### src/rtl/uart_tx_dev_pkg.sv
// Shared definitions for the UART transmitter device: register offsets,
// CTRL/STATUS bit positions and the transmitter state encoding.
package uart_tx_dev_pkg;

  // Word offsets decoded from Addr[3:2] of the byte address.
  localparam logic [1:0] OFF_CTRL    = 2'd0;
  localparam logic [1:0] OFF_DIVISOR = 2'd1;
  localparam logic [1:0] OFF_TXDATA  = 2'd2;
  localparam logic [1:0] OFF_STATUS  = 2'd3;

  // CTRL bits.
  localparam int CTRL_TXEN = 0;
  localparam int CTRL_IEN  = 1;

  // STATUS bits.
  localparam int ST_BUSY    = 0;
  localparam int ST_FULL    = 1;
  localparam int ST_EMPTY   = 2;
  localparam int ST_OVF     = 3;
  localparam int ST_CNT_LSB = 4;
  localparam int ST_CNT_W   = 5;

  typedef enum logic [1:0] {
    TX_IDLE  = 2'd0,
    TX_START = 2'd1,
    TX_DATA  = 2'd2,
    TX_STOP  = 2'd3
  } tx_state_e;

  // Packs the STATUS word; the count field is five bits wide so that
  // a 16-entry FIFO can report a full count.
  function automatic logic [31:0] pack_status(
    input logic       busy,
    input logic       full,
    input logic       empty,
    input logic       ovf,
    input logic [4:0] cnt
  );
    logic [31:0] s;
    s = '0;
    s[ST_BUSY]  = busy;
    s[ST_FULL]  = full;
    s[ST_EMPTY] = empty;
    s[ST_OVF]   = ovf;
    s[ST_CNT_LSB +: ST_CNT_W] = cnt;
    return s;
  endfunction

endpackage

### src/rtl/uart_tx_fifo.sv
// Transmit FIFO: DEPTH entries of WIDTH bits, head visible on dout.
// Ports: push/din write, pop advances head, count/full/empty status.
module uart_tx_fifo #(
  parameter int DEPTH = 4,
  parameter int WIDTH = 8
) (
  input  logic                     clk,
  input  logic                     reset,
  input  logic                     push,
  input  logic                     pop,
  input  logic [WIDTH-1:0]         din,
  output logic [WIDTH-1:0]         dout,
  output logic [$clog2(DEPTH):0]   count,
  output logic                     full,
  output logic                     empty
);

  localparam int AW = $clog2(DEPTH);
  localparam int CW = AW + 1;

  logic [WIDTH-1:0] mem_q [DEPTH];
  logic [AW-1:0]    wr_ptr_q, wr_ptr_d;
  logic [AW-1:0]    rd_ptr_q, rd_ptr_d;
  logic [CW-1:0]    count_q, count_d;
  logic             wr_en, rd_en;

  assign full  = (count_q == CW'(DEPTH));
  assign empty = (count_q == '0);
  assign count = count_q;
  assign dout  = mem_q[rd_ptr_q];

  // A pop in the same cycle frees a slot, so a push into a full
  // FIFO is still accepted then.
  assign rd_en = pop & ~empty;
  assign wr_en = push & (~full | rd_en);

  // Power-of-two depth: pointers wrap by natural overflow.
  always_comb begin
    wr_ptr_d = wr_ptr_q;
    rd_ptr_d = rd_ptr_q;
    count_d  = count_q;
    if (wr_en) wr_ptr_d = wr_ptr_q + AW'(1);
    if (rd_en) rd_ptr_d = rd_ptr_q + AW'(1);
    unique case ({wr_en, rd_en})
      2'b10:   count_d = count_q + CW'(1);
      2'b01:   count_d = count_q - CW'(1);
      default: count_d = count_q;
    endcase
  end

  always_ff @(posedge clk or posedge reset) begin
    if (reset) begin
      wr_ptr_q <= '0;
      rd_ptr_q <= '0;
      count_q  <= '0;
    end else begin
      wr_ptr_q <= wr_ptr_d;
      rd_ptr_q <= rd_ptr_d;
      count_q  <= count_d;
    end
  end

  always_ff @(posedge clk or posedge reset) begin
    if (reset) begin
      for (int i = 0; i < DEPTH; i++) mem_q[i] <= '0;
    end else if (wr_en) begin
      mem_q[wr_ptr_q] <= din;
    end
  end

endmodule

### src/rtl/uart_tx_dev.sv
// Memory-mapped 8N1 UART transmitter with FIFO and drain interrupt.
// Ports: clk/reset, device bus (Addr, WE, Din, Dout), IRQ, txd.
module uart_tx_dev
  import uart_tx_dev_pkg::*;
#(
  parameter int          FIFO_DEPTH = 4,
  parameter logic [15:0] DIV_RESET  = 16'd433
) (
  input  logic        clk,
  input  logic        reset,
  input  logic [29:0] Addr,
  input  logic        WE,
  input  logic [31:0] Din,
  output logic [31:0] Dout,
  output logic        IRQ,
  output logic        txd
);

  localparam int CW = $clog2(FIFO_DEPTH) + 1;

  logic        txen_q, txen_d;
  logic        ien_q, ien_d;
  logic        ovf_q, ovf_d;
  logic [15:0] div_q, div_d;

  tx_state_e   state_q, state_d;
  logic [15:0] divcnt_q, divcnt_d;
  logic [2:0]  bitcnt_q, bitcnt_d;
  logic [7:0]  shift_q, shift_d;
  logic        txd_q, txd_d;

  logic          wr_ctrl, wr_div, wr_data;
  logic          fifo_pop;
  logic [7:0]    fifo_dout;
  logic [CW-1:0] fifo_count;
  logic          fifo_full, fifo_empty;
  logic          busy;
  logic          unused_bits;

  assign unused_bits = ^{Addr[29:2], Din[31:16]};

  assign wr_ctrl = WE & (Addr[1:0] == OFF_CTRL);
  assign wr_div  = WE & (Addr[1:0] == OFF_DIVISOR);
  assign wr_data = WE & (Addr[1:0] == OFF_TXDATA);

  assign busy = (state_q != TX_IDLE);
  assign IRQ  = ien_q & fifo_empty & ~busy;
  assign txd  = txd_q;

  uart_tx_fifo #(
    .DEPTH (FIFO_DEPTH),
    .WIDTH (8)
  ) u_fifo (
    .clk   (clk),
    .reset (reset),
    .push  (wr_data),
    .pop   (fifo_pop),
    .din   (Din[7:0]),
    .dout  (fifo_dout),
    .count (fifo_count),
    .full  (fifo_full),
    .empty (fifo_empty)
  );

  // Register file updates.
  always_comb begin
    txen_d = txen_q;
    ien_d  = ien_q;
    ovf_d  = ovf_q;
    div_d  = div_q;
    if (wr_ctrl) begin
      txen_d = Din[CTRL_TXEN];
      ien_d  = Din[CTRL_IEN];
      ovf_d  = 1'b0;
    end
    if (wr_div) div_d = Din[15:0];
    if (wr_data & fifo_full & ~fifo_pop) ovf_d = 1'b1;
  end

  // Frame sequencer. Every bit ends on the clock where divcnt hits
  // zero; the reload uses the current DIVISOR so a mid-frame write
  // only stretches later bits.
  always_comb begin
    state_d  = state_q;
    divcnt_d = divcnt_q;
    bitcnt_d = bitcnt_q;
    shift_d  = shift_q;
    fifo_pop = 1'b0;
    unique case (state_q)
      TX_IDLE: begin
        if (txen_q & ~fifo_empty) begin
          fifo_pop = 1'b1;
          shift_d  = fifo_dout;
          divcnt_d = div_q;
          state_d  = TX_START;
        end
      end
      TX_START: begin
        if (divcnt_q == 16'd0) begin
          divcnt_d = div_q;
          bitcnt_d = 3'd0;
          state_d  = TX_DATA;
        end else begin
          divcnt_d = divcnt_q - 16'd1;
        end
      end
      TX_DATA: begin
        if (divcnt_q == 16'd0) begin
          divcnt_d = div_q;
          shift_d  = {1'b0, shift_q[7:1]};
          if (bitcnt_q == 3'd7) begin
            state_d = TX_STOP;
          end else begin
            bitcnt_d = bitcnt_q + 3'd1;
          end
        end else begin
          divcnt_d = divcnt_q - 16'd1;
        end
      end
      TX_STOP: begin
        if (divcnt_q == 16'd0) begin
          if (txen_q & ~fifo_empty) begin
            fifo_pop = 1'b1;
            shift_d  = fifo_dout;
            divcnt_d = div_q;
            state_d  = TX_START;
          end else begin
            state_d  = TX_IDLE;
          end
        end else begin
          divcnt_d = divcnt_q - 16'd1;
        end
      end
      default: state_d = TX_IDLE;
    endcase
  end

  // txd is registered from the current state, so the line lags the
  // state by one clock.
  always_comb begin
    txd_d = 1'b1;
    unique case (state_q)
      TX_START: txd_d = 1'b0;
      TX_DATA:  txd_d = shift_q[0];
      default:  txd_d = 1'b1;
    endcase
  end

  always_ff @(posedge clk or posedge reset) begin
    if (reset) begin
      txen_q   <= 1'b0;
      ien_q    <= 1'b0;
      ovf_q    <= 1'b0;
      div_q    <= DIV_RESET;
      state_q  <= TX_IDLE;
      divcnt_q <= '0;
      bitcnt_q <= '0;
      shift_q  <= '0;
      txd_q    <= 1'b1;
    end else begin
      txen_q   <= txen_d;
      ien_q    <= ien_d;
      ovf_q    <= ovf_d;
      div_q    <= div_d;
      state_q  <= state_d;
      divcnt_q <= divcnt_d;
      bitcnt_q <= bitcnt_d;
      shift_q  <= shift_d;
      txd_q    <= txd_d;
    end
  end

  // Read mux.
  always_comb begin
    Dout = '0;
    unique case (Addr[1:0])
      OFF_CTRL: begin
        Dout[CTRL_TXEN] = txen_q;
        Dout[CTRL_IEN]  = ien_q;
      end
      OFF_DIVISOR: Dout[15:0] = div_q;
      OFF_TXDATA:  Dout = '0;
      OFF_STATUS: begin
        Dout = pack_status(busy, fifo_full, fifo_empty, ovf_q,
                           ST_CNT_W'(fifo_count));
      end
      default: Dout = '0;
    endcase
  end

endmodule

### config.mk
export PLATFORM = asap7
export DESIGN_NAME = uart_tx_dev
export DESIGN_NICKNAME = d
export VERILOG_FILES = /design/src/rtl/uart_tx_dev_pkg.sv /design/src/rtl/uart_tx_fifo.sv /design/src/rtl/uart_tx_dev.sv
export SDC_FILE = /design/constraint.sdc
export NUM_CORES = 1
export LEC_CHECK = 0
export BUFFER_PORTS_ARGS = -buffer_cell BUFx2_ASAP7_75t_R
export CAP_MARGIN = 10
export CORE_ASPECT_RATIO = 1.75
export CORE_MARGIN = 1.5
export CORE_UTILIZATION = 39
export CORNER = TC
export CTS_CLUSTER_SIZE = 12
export DETAILED_ROUTE_END_ITERATION = 10
export SLEW_MARGIN = 10
export SYNTH_ARGS = -nofsm -noshare
export SYNTH_HDL_FRONTEND = slang
export SYNTH_SLANG_ARGS = --single-unit
### constraint.sdc
# times in ps, capacitances in fF
create_clock -name clk -period 460 [get_ports clk]
set_input_delay 0 -clock clk [delete_from_list [all_inputs] [get_ports clk]]
set_output_delay 0 -clock clk [all_outputs]
set_load 1 [all_outputs]
==> impl_metrics.env, run 1 <==
export IMPL_status="completed"
export IMPL_cts_resized_gates=0
export IMPL_synthesis_area_um2=78.1
export IMPL_cts_clk_slew_worst_paths_ps=28
export IMPL_r2r_slack_ps=91
export IMPL_p_per_area_mw_per_mm2=11500
export IMPL_cts_tree="built"
export IMPL_die_height_um=21.7
export IMPL_grt_use_total_pct=7.33
export IMPL_initial_core_util_pct=40.0
export IMPL_clock_path_buffers=2
export IMPL_worst_pin_slew_ps=266
export IMPL_diodes=0
export IMPL_setup_tns_ps=0
export IMPL_synthCells=560
export IMPL_finalSetupViolCount=0
export IMPL_via_count=5823
export IMPL_avgSynthCellArea_um2=0.139
export IMPL_clock_latency_ps=69
export IMPL_worstPathRequired_ps=520
export IMPL_num_io_pins=99
export IMPL_synth_xor_area_share_pct=1.87
export IMPL_maxCapViolations=0
export IMPL_gp_congestion=0.526
export IMPL_h_tree_depth=3
export IMPL_fp_dieArea_um2=297
export IMPL_dr_first_iter_drc_count=172
export IMPL_arrival_ps=428
export IMPL_leakagePower_nw=58.7
export IMPL_first_global_vias=5457
export IMPL_min_period_ps=369
export IMPL_finish_utilization_pct=47.0
export IMPL_synthToLayoutAreaGrowth_pct=17.6
export IMPL_ys_types=41
export IMPL_rows=68
export IMPL_total_power_mw=1.06
export IMPL_io_buffers=38
export IMPL_post_cts_setup_buffer_count=0
export IMPL_wl_per_cell_um=2.09
export IMPL_synth_comb_area_leader="compound AO/OA/AOI/OAI gates"
export IMPL_yosys_area_share_simple_pct=22.5
export IMPL_die_w_um=13.7
export IMPL_antenna_left=0
export IMPL_gr_total_overflow=0
export IMPL_grt_max_degree=73
export IMPL_viasPerCell=6.67
export IMPL_crit_type="register to register"
export IMPL_nets=797
export IMPL_final_common_cell="BUFx2"
export IMPL_rsz0062_at_grt="no"
export IMPL_ys_ff_latch=88
export IMPL_final_cell_mix="BUFx2 (101), DFFASRHQNx1 (88), TIEHIx1 (88)"
export IMPL_drive_gt1_share_pct=30.4
export IMPL_fin_skew_ps=6.48
export IMPL_grt_pass1_wl_um=2840
export IMPL_hold_violations=0
export IMPL_hpwl_um=1360
export IMPL_drtPass1Iterations=4
export IMPL_finalCritPeriodShare_pct=80.2
export IMPL_ys_seq_area_share_pct=42.7
export IMPL_placeableCoreArea_um2=195
export IMPL_fillers=1012
export IMPL_end_kind="register"
export IMPL_startpoint_type="register"
export IMPL_cp_max_fo=23
export IMPL_clkSinkCount=88
export IMPL_fin_area_um2=91.8
export IMPL_clock_root_buffer="BUFx4"
export IMPL_ys_flop_type="DFFASRHQNx1"
export IMPL_synth_compound_area_share_pct=22.8
export IMPL_drv_slew=0
export IMPL_cts_hold_buf=52
export IMPL_drc=0
export IMPL_ys_warn_count=1
export IMPL_synth_fa_ha_area_share_pct=0
export IMPL_cts_buffers=9
export IMPL_min_delay_path_class="primary input to register"
export IMPL_finalWirelength_um=1830
export IMPL_slew_headroom_pct=16.8
export IMPL_max_freq_mhz=2710
export IMPL_synthArstFlopShare_pct=100
export IMPL_irDropWorstVdd_mv=4.32
export IMPL_placed_cell_area_um2=85.8
==> registers in the layout, summed over array words and instances (netlist names), 2 cells and up <==
name	cells
shift_q	8
divcnt_q	16
u_fifo.rd_ptr_q	2
state_q	2
bitcnt_q	3
u_fifo.wr_ptr_q	2
u_fifo.mem_q	32
div_q	16
u_fifo.count	3
==> layout make-up <==
class | instances | area [um2] | area share [%]
inverters | 77 | 3.40 | 3.70
flip-flops and latches | 88 | 33.4 | 36.3
tie cells | 104 | 4.55 | 4.95
repair buffers | 110 | 8.16 | 8.89
well taps | 136 | 3.97 | 4.32
clock buffers | 10 | 0.991 | 1.08
multi-input cells | 342 | 36.9 | 40.1
clock inverters | 6 | 0.539 | 0.587
==> cells in the mapped netlist, types with 2 or more instances <==
master	instances	area, um2
AND2x2	18	1.57
AND3x1	20	1.75
AND4x1	42	4.29
AND4x2	2	0.233
AND5x1	4	0.467
AO211x2	2	0.467
AO21x1	25	2.19
AO221x1	11	1.60
AO221x2	4	0.642
AO22x1	3	0.394
AO31x2	2	0.467
AOI21x1	40	4.67
BUFx12f	3	0.787
BUFx2	42	3.06
BUFx3	5	0.437
DFFASRHQNx1	88	33.4
INVx1	77	3.37
NAND2x1	49	4.29
NAND3x1	6	0.962
NOR2x1	9	0.787
OA211x2	29	3.38
OA21x2	23	2.35
OAI21x1	6	0.700
OAI22x1	2	0.292
OR2x2	4	0.350
OR3x1	21	1.84
OR4x1	2	0.204
OR5x1	2	0.233
XNOR2x2	7	1.12
==> worst max-delay path: stages, from the launching register on <==
cell and delay [ps]:
DFFASRHQNx1 84, AND5x2 57, AND4x1 44, AO31x2 59, BUFx3 50, AND4x1 39, AOI21x1 12
==> final timing paths <==
check / start / end / depth (start not counted)
max: divcnt_q[0] / u_fifo.mem_q[27] / 6
min: Din[2] / div_q[2] / 5
max reg2reg: divcnt_q[0] / u_fifo.mem_q[27] / 6
min reg2reg: u_fifo.mem_q[12] / u_fifo.mem_q[12] / 1
max in group asynchronous: reset / div_q[0] / 4
min in group asynchronous: reset / shift_q[5] / 4
==> per-layer routing <==
layer / track usage, % / routed length [um] / vias to the layer above
M4: 1.46 / 83 / 51
M1: - / - / 2178
M5: 2.44 / 61 / 0
M6: 0 / 0 / 0
M7: 0 / 0 / -
M2: 13.6 / 598 / 3340
M3: 17.6 / 1080 / 254
==> through the flow <==
stage          cells  hold WS (ps)  worst slack, ps
2_1_floorplan    662          10.7              115
5_1_grt          873          1.05             84.3
3_3_place_gp     795          27.3              104
6_report         873          4.45             91.2
3_5_place_dp     795          27.5              101
4_1_cts          863         0.347             96.9
==> power by group <==
group	leakage (nW)	switching (mW)	internal [mW]
sequential	16.1	0.0894	0.350
combinational	40.8	0.247	0.244
clock	1.78	0.0850	0.0441
total	58.7	0.421	0.638
==> cell families (layout without fill, tap and decap cells) <==
| logic type | after synthesis | count (layout) |
|---|---|---|
| buffers and inverters | 128 | 203 |
| AOI/OAI and AO/OA | 151 | 151 |
| xor gates and xnor gates | 9 | 9 |
| and+or+nand+nor | 182 | 182 |
| DFF | 88 | 88 |
| other | 2 | 104 |
No activity file was read; power rests on OpenSTA's default activity.
==> run 2, diff against run 1 <==
clock period = 315 ps   (was 460 ps; I/O delays follow)
==> run 2 against run 1 <==
Hold slack worse by 1.4 ps. Power up 56%. Final area rose by 5.4%. Fmax increased by 19%. First-iteration DRC count up 19%. Sequential share of layout area is 1.9 points lower. Sequential power up 40%. Wire length grew 2.0%. Flip-flop and latch count is the same. Clock skew up 2.4 ps. Via count grew 2.2%.
==> impl_metrics.env, run 2 (synthesis results as in run 1) <==
export IMPL_hold_violations=0
export IMPL_worst_pin_slew_ps=152
export IMPL_largest_reg_flops=32
export IMPL_finalWirelength_um=1860
export IMPL_initial_core_util_pct=40.0
export IMPL_final_common_cell="BUFx2"
export IMPL_critPathMaxStageDelay_ps=69
export IMPL_r2r_end="shift_q[7]"
export IMPL_clkSinkCount=88
export IMPL_clock_path_buffers=2
export IMPL_drive_gt1_share_pct=34.8
export IMPL_viasPerCell=6.51
export IMPL_num_io_pins=99
export IMPL_gr_total_overflow=0
export IMPL_r2r_slack_ps=5
export IMPL_maxCapViolations=0
export IMPL_finalSetupViolCount=0
export IMPL_cts_tree="built"
export IMPL_cts_clk_slew_worst_paths_ps=34
export IMPL_dr_first_iter_drc_count=205
export IMPL_crit_buf_inv=1
export IMPL_crit_type="register to register"
export IMPL_min_period_ps=310
export IMPL_finalCritPeriodShare_pct=98.5
export IMPL_first_global_vias=5753
export IMPL_cp_max_fo=9
export IMPL_cts_buffers=9
export IMPL_crit_path_start="divcnt_q[4]"
export IMPL_gp_congestion=0.525
export IMPL_drtPass1Iterations=4
export IMPL_hold_path_depth=5
export IMPL_fp_dieArea_um2=297
export IMPL_fin_skew_ps=8.88
export IMPL_fillers=1040
export IMPL_max_freq_mhz=3220
export IMPL_rr_startpoint="divcnt_q[4]"
export IMPL_rsz0062_at_grt="no"
export IMPL_end_kind="register"
export IMPL_drc=0
export IMPL_diodes=0
export IMPL_largestRegisters="u_fifo.mem_q x32, div_q x16, divcnt_q x16"
export IMPL_nets=838
export IMPL_slew_headroom_pct=52.5
export IMPL_p_per_area_mw_per_mm2=17100
export IMPL_finish_utilization_pct=49.5
export IMPL_wl_per_cell_um=2.04
export IMPL_io_buffers=38
export IMPL_die_w_um=13.7
export IMPL_antenna_left=0
export IMPL_final_cell_mix="BUFx2 (101), DFFASRHQNx1 (88), TIEHIx1 (88)"
export IMPL_critical_path_depth=6
export IMPL_clock_root_buffer="BUFx4"
export IMPL_top_register="u_fifo.mem_q"
export IMPL_grt_max_degree=41
export IMPL_holdCritStartpoint="Din[2]"
export IMPL_hpwl_um=1420
export IMPL_rr_worst_depth=6
export IMPL_worstPathRequired_ps=363
export IMPL_clock_latency_ps=70
export IMPL_drv_slew=0
export IMPL_status="completed"
export IMPL_placeableCoreArea_um2=195
export IMPL_critPathSlowestCell="DFFASRHQNx1"
export IMPL_critical_path_endpoint="shift_q[7]"
export IMPL_rows=68
export IMPL_die_height_um=21.7
export IMPL_crit_path_cell_trace="AND5x2 -> AND4x1 -> BUFx6f -> AND4x2 -> OA211x2 -> AO21x1"
export IMPL_startpoint_type="register"
export IMPL_grt_pass1_wl_um=2940
export IMPL_setup_tns_ps=0
export IMPL_irDropWorstVdd_mv=6.29
export IMPL_leakagePower_nw=66.3
export IMPL_arrival_ps=358
export IMPL_min_delay_path_class="primary input to register"
export IMPL_grt_use_total_pct=7.58
export IMPL_crit_family="simple AND/OR/NAND/NOR gates"
export IMPL_h_tree_depth=3
export IMPL_synthToLayoutAreaGrowth_pct=23.9
export IMPL_via_count=5950
==> run 2: changes by cell type in the layout (fill, tap and decap cells not counted), sizes merged <==
| cell | previous run | this run |
|---|---|---|
| BUF | 120 | 162 |
| CKINVDC | 0 | 1 |
| INV | 83 | 81 |
==> run 2: final cells by class <==
type	instances	area, um2	area share [%]
multi-input combinational	342	37.3	38.5
sequential	88	33.4	34.5
timing repair buffer	151	12.1	12.6
tie	104	4.55	4.70
tap	136	3.97	4.10
inverter	77	3.40	3.51
clock buffer	11	1.33	1.37
clock inverter	5	0.758	0.783
==> run 2: where the power goes <==
group          switching [mW]  internal (mW)
Clock                   0.129         0.0890
Combinational           0.402          0.421
Sequential              0.106          0.510
==> run 2: worst min-delay path by stage <==
| stage | end | slack (ps) |
|---|---|---|
| 2_1_floorplan | div_q[0] | 11 |
| 3_3_place_gp | div_q[10] | 27 |
| 3_5_place_dp | div_q[10] | 28 |
| 4_1_cts | div_q[8] | 0.5 |
| 5_1_grt | div_q[3] | 0.1 |
| 6_report | div_q[2] | 3 |
==> run 2: timing repair <==
item,CTS,global route
cloned,0,0
hold buffers,62,1
resized for setup,3,4
setup buffers,0,5
pin swaps,0,4
endpoints found under the hold margin,95,1
setup endpoints to repair,5,46
==> run 2: metal layers <==
| metal | GRT usage [%] | wire, um | vias to the layer above |
|---|---|---|---|
| M7 | 0 | 0 | - |
| M2 | 14.1 | 595 | 3391 |
| M3 | 18.7 | 1120 | 257 |
| M5 | 2.06 | 46 | 2 |
| M6 | 0 | 0 | 0 |
| M1 | - | - | 2259 |
| M4 | 1.22 | 96 | 41 |
==> run 2: through the flow <==
step	instance area, um2	worst slack, ps	power [mW]	cells	hold slack (ps)
floorplan	82.8	-3.52	1.27	662	10.7
global placement	89.3	5.37	1.40	830	27.5
detailed placement	89.3	4.35	1.42	830	27.6
CTS	96.0	0.543	1.65	908	0.464
global route	96.8	0.822	1.72	914	0.136
finish	96.8	4.66	1.66	914	3.09
==> run 2: worst register-to-register path, stage delays in order (launching register included) <==
cell         delay [ps]
DFFASRHQNx1          69
AND5x2               48
AND4x1               43
BUFx6f               25
AND4x2               50
OA211x2              36
AO21x1               16
==> run 3, diff against run 2 <==
HOLD_SLACK_MARGIN = 12.0   (was unset)
==> run 3 against run 2 <==
Critical path depth unchanged. Register-to-register slack about the same. Fmax down 0.30%. Wire length increased by 1.5%. Sequential power about the same. First-iteration DRC count increased by 17%. Non-clock buffer count rose by 14. Global-route usage up 0.089 points. Die area did not move. Count of clock-buffer cells in the layout unchanged. Clock power about the same. Power is 0.22% higher. Critical endpoint is now u_fifo.mem_q[5].
==> impl_metrics.env, run 3 (synthesis results as in run 1) <==
export IMPL_status="completed"
export IMPL_initial_core_util_pct=40.0
export IMPL_via_count=6066
export IMPL_worst_hold_slack_ps=16.3
export IMPL_drtPass1Iterations=4
export IMPL_gp_congestion=0.525
export IMPL_rr_startpoint="divcnt_q[4]"
export IMPL_synthToLayoutAreaGrowth_pct=25.2
export IMPL_place_ws_ps=4.35
export IMPL_min_period_ps=311
export IMPL_arrival_ps=371
export IMPL_end_kind="register"
export IMPL_finalWirelength_um=1890
export IMPL_io_buffers=38
export IMPL_drc=0
export IMPL_grt_busiest_layer="M3"
export IMPL_max_freq_mhz=3210
export IMPL_nets=852
export IMPL_leakagePower_nw=67.3
export IMPL_first_global_vias=5830
export IMPL_diodes=0
export IMPL_grt_util_m2_pct=14.4
export IMPL_cp_max_fo=13
export IMPL_fillers=1036
export IMPL_h_tree_depth=3
export IMPL_hpwl_um=1420
export IMPL_gr_total_overflow=0
export IMPL_slew_headroom_pct=38.5
export IMPL_critPathSlowestCell="DFFASRHQNx1"
export IMPL_largest_reg_flops=32
export IMPL_critPathMaxStageDelay_ps=69
export IMPL_cpMostUsedCell="AND4x1"
export IMPL_cts_buffers=9
export IMPL_drive_gt1_share_pct=36.0
export IMPL_maxCapViolations=0
export IMPL_startpoint_type="register"
export IMPL_grtUsagem4_pct=1.21
export IMPL_cts_clk_slew_worst_paths_ps=34
export IMPL_p_per_area_mw_per_mm2=17000
export IMPL_crit_family="simple AND/OR/NAND/NOR gates"
export IMPL_hold_violations=0
export IMPL_drv_slew=0
export IMPL_crit_type="register to register"
export IMPL_clock_root_buffer="BUFx4"
export IMPL_min_delay_path_class="primary input to register"
export IMPL_clock_latency_ps=69
export IMPL_num_io_pins=99
export IMPL_rsz0062_at_grt="no"
export IMPL_finish_utilization_pct=50.1
export IMPL_fin_skew_ps=8.29
export IMPL_dr_first_iter_drc_count=240
export IMPL_placeableCoreArea_um2=195
export IMPL_finalCritPeriodShare_pct=98.8
export IMPL_crit_buf_inv=1
export IMPL_grt_max_degree=40
export IMPL_die_height_um=21.7
export IMPL_m3_usage_pct=18.8
export IMPL_fin_ws_ps=3.71
export IMPL_irDropWorstVdd_mv=6.28
export IMPL_crit_path_cell_trace="AND5x2 -> AND4x1 -> AO31x2 -> BUFx3 -> AND4x1 -> AOI21x1"
export IMPL_clkSinkCount=88
export IMPL_wl_per_cell_um=2.04
export IMPL_final_cell_mix="BUFx2 (115), DFFASRHQNx1 (88), TIEHIx1 (88)"
export IMPL_worstPathRequired_ps=375
export IMPL_largestRegisters="u_fifo.mem_q x32, div_q x16, divcnt_q x16"
export IMPL_clock_path_buffers=2
export IMPL_holdCritStartpoint="Din[9]"
export IMPL_fp_dieArea_um2=297
export IMPL_top_register="u_fifo.mem_q"
export IMPL_die_w_um=13.7
export IMPL_rows=68
export IMPL_antenna_left=0
export IMPL_grt_use_total_pct=7.67
export IMPL_final_common_cell="BUFx2"
export IMPL_crit_path_start="divcnt_q[4]"
export IMPL_cts_tree="built"
export IMPL_grt_pass1_wl_um=2980
export IMPL_finalSetupViolCount=0
export IMPL_viasPerCell=6.54
export IMPL_worst_pin_slew_ps=197
run 3: changes by cell type in the layout (fill, tap and decap cells not counted), sizes merged:
cell | before | now
BUF | 162 | 176
run 3: worst paths after layout:
path                       slack (ps)  cells after the start               to
max in group asynchronous         170                      8       shift_q[6]
min in group asynchronous          24                      7         div_q[8]
hold / removal                     16                      6         div_q[9]
setup / recovery                    4                      6  u_fifo.mem_q[5]
hold reg to reg                    56                      1  u_fifo.mem_q[0]
setup reg to reg                    4                      6  u_fifo.mem_q[5]
run 3: per-layer routing:
layer | wire length [um] | vias up
M4 | 98 | 43
M2 | 613 | 3447
M3 | 1130 | 289
M7 | 0 | -
M1 | - | 2287
M6 | 0 | 0
M5 | 48 | 0
run 3: area by class of cell:
class | instances | area [um2] | area share (%)
tap | 136 | 3.97 | 4.06
sequential | 88 | 33.4 | 34.1
inverter | 77 | 3.40 | 3.47
clock buffer | 11 | 1.33 | 1.36
multi-input combinational | 342 | 37.3 | 38.1
clock inverter | 5 | 0.758 | 0.775
timing repair buffer | 165 | 13.2 | 13.5
tie | 104 | 4.55 | 4.65
run 3: power breakdown:
part / switching, mW / internal, mW / leakage, nW
Sequential: 0.106 / 0.510 / 16.1
Combinational: 0.404 / 0.423 / 48.8
Clock: 0.129 / 0.0890 / 2.39
Total: 0.639 / 1.02 / 67.3
run 3: metrics by stage:
stage / instances / power, mW / instance area, um2 / TNS [ps]
3_3_place_gp: 830 / 1.40 / 89.3 / 0
2_1_floorplan: 662 / 1.27 / 82.8 / -3.52
6_report: 928 / 1.66 / 97.8 / 0
4_1_cts: 923 / 1.65 / 97.1 / 0
5_1_grt: 928 / 1.72 / 97.8 / 0
3_5_place_dp: 830 / 1.42 / 89.3 / 0
run 3: worst register-to-register path, stage delays in order (launching register included):
cell and delay (ps):
DFFASRHQNx1 69, AND5x2 48, AND4x1 44, AO31x2 50
BUFx3 41, AND4x1 38, AOI21x1 12
run 3: repair_timing:
item,4_1_cts,5_1_grt
setup endpoints to repair,5,46
hold buffers,77,0
setup buffers,0,5
pin swaps,0,4
resized for setup,3,4
endpoints found under the hold margin,96,0
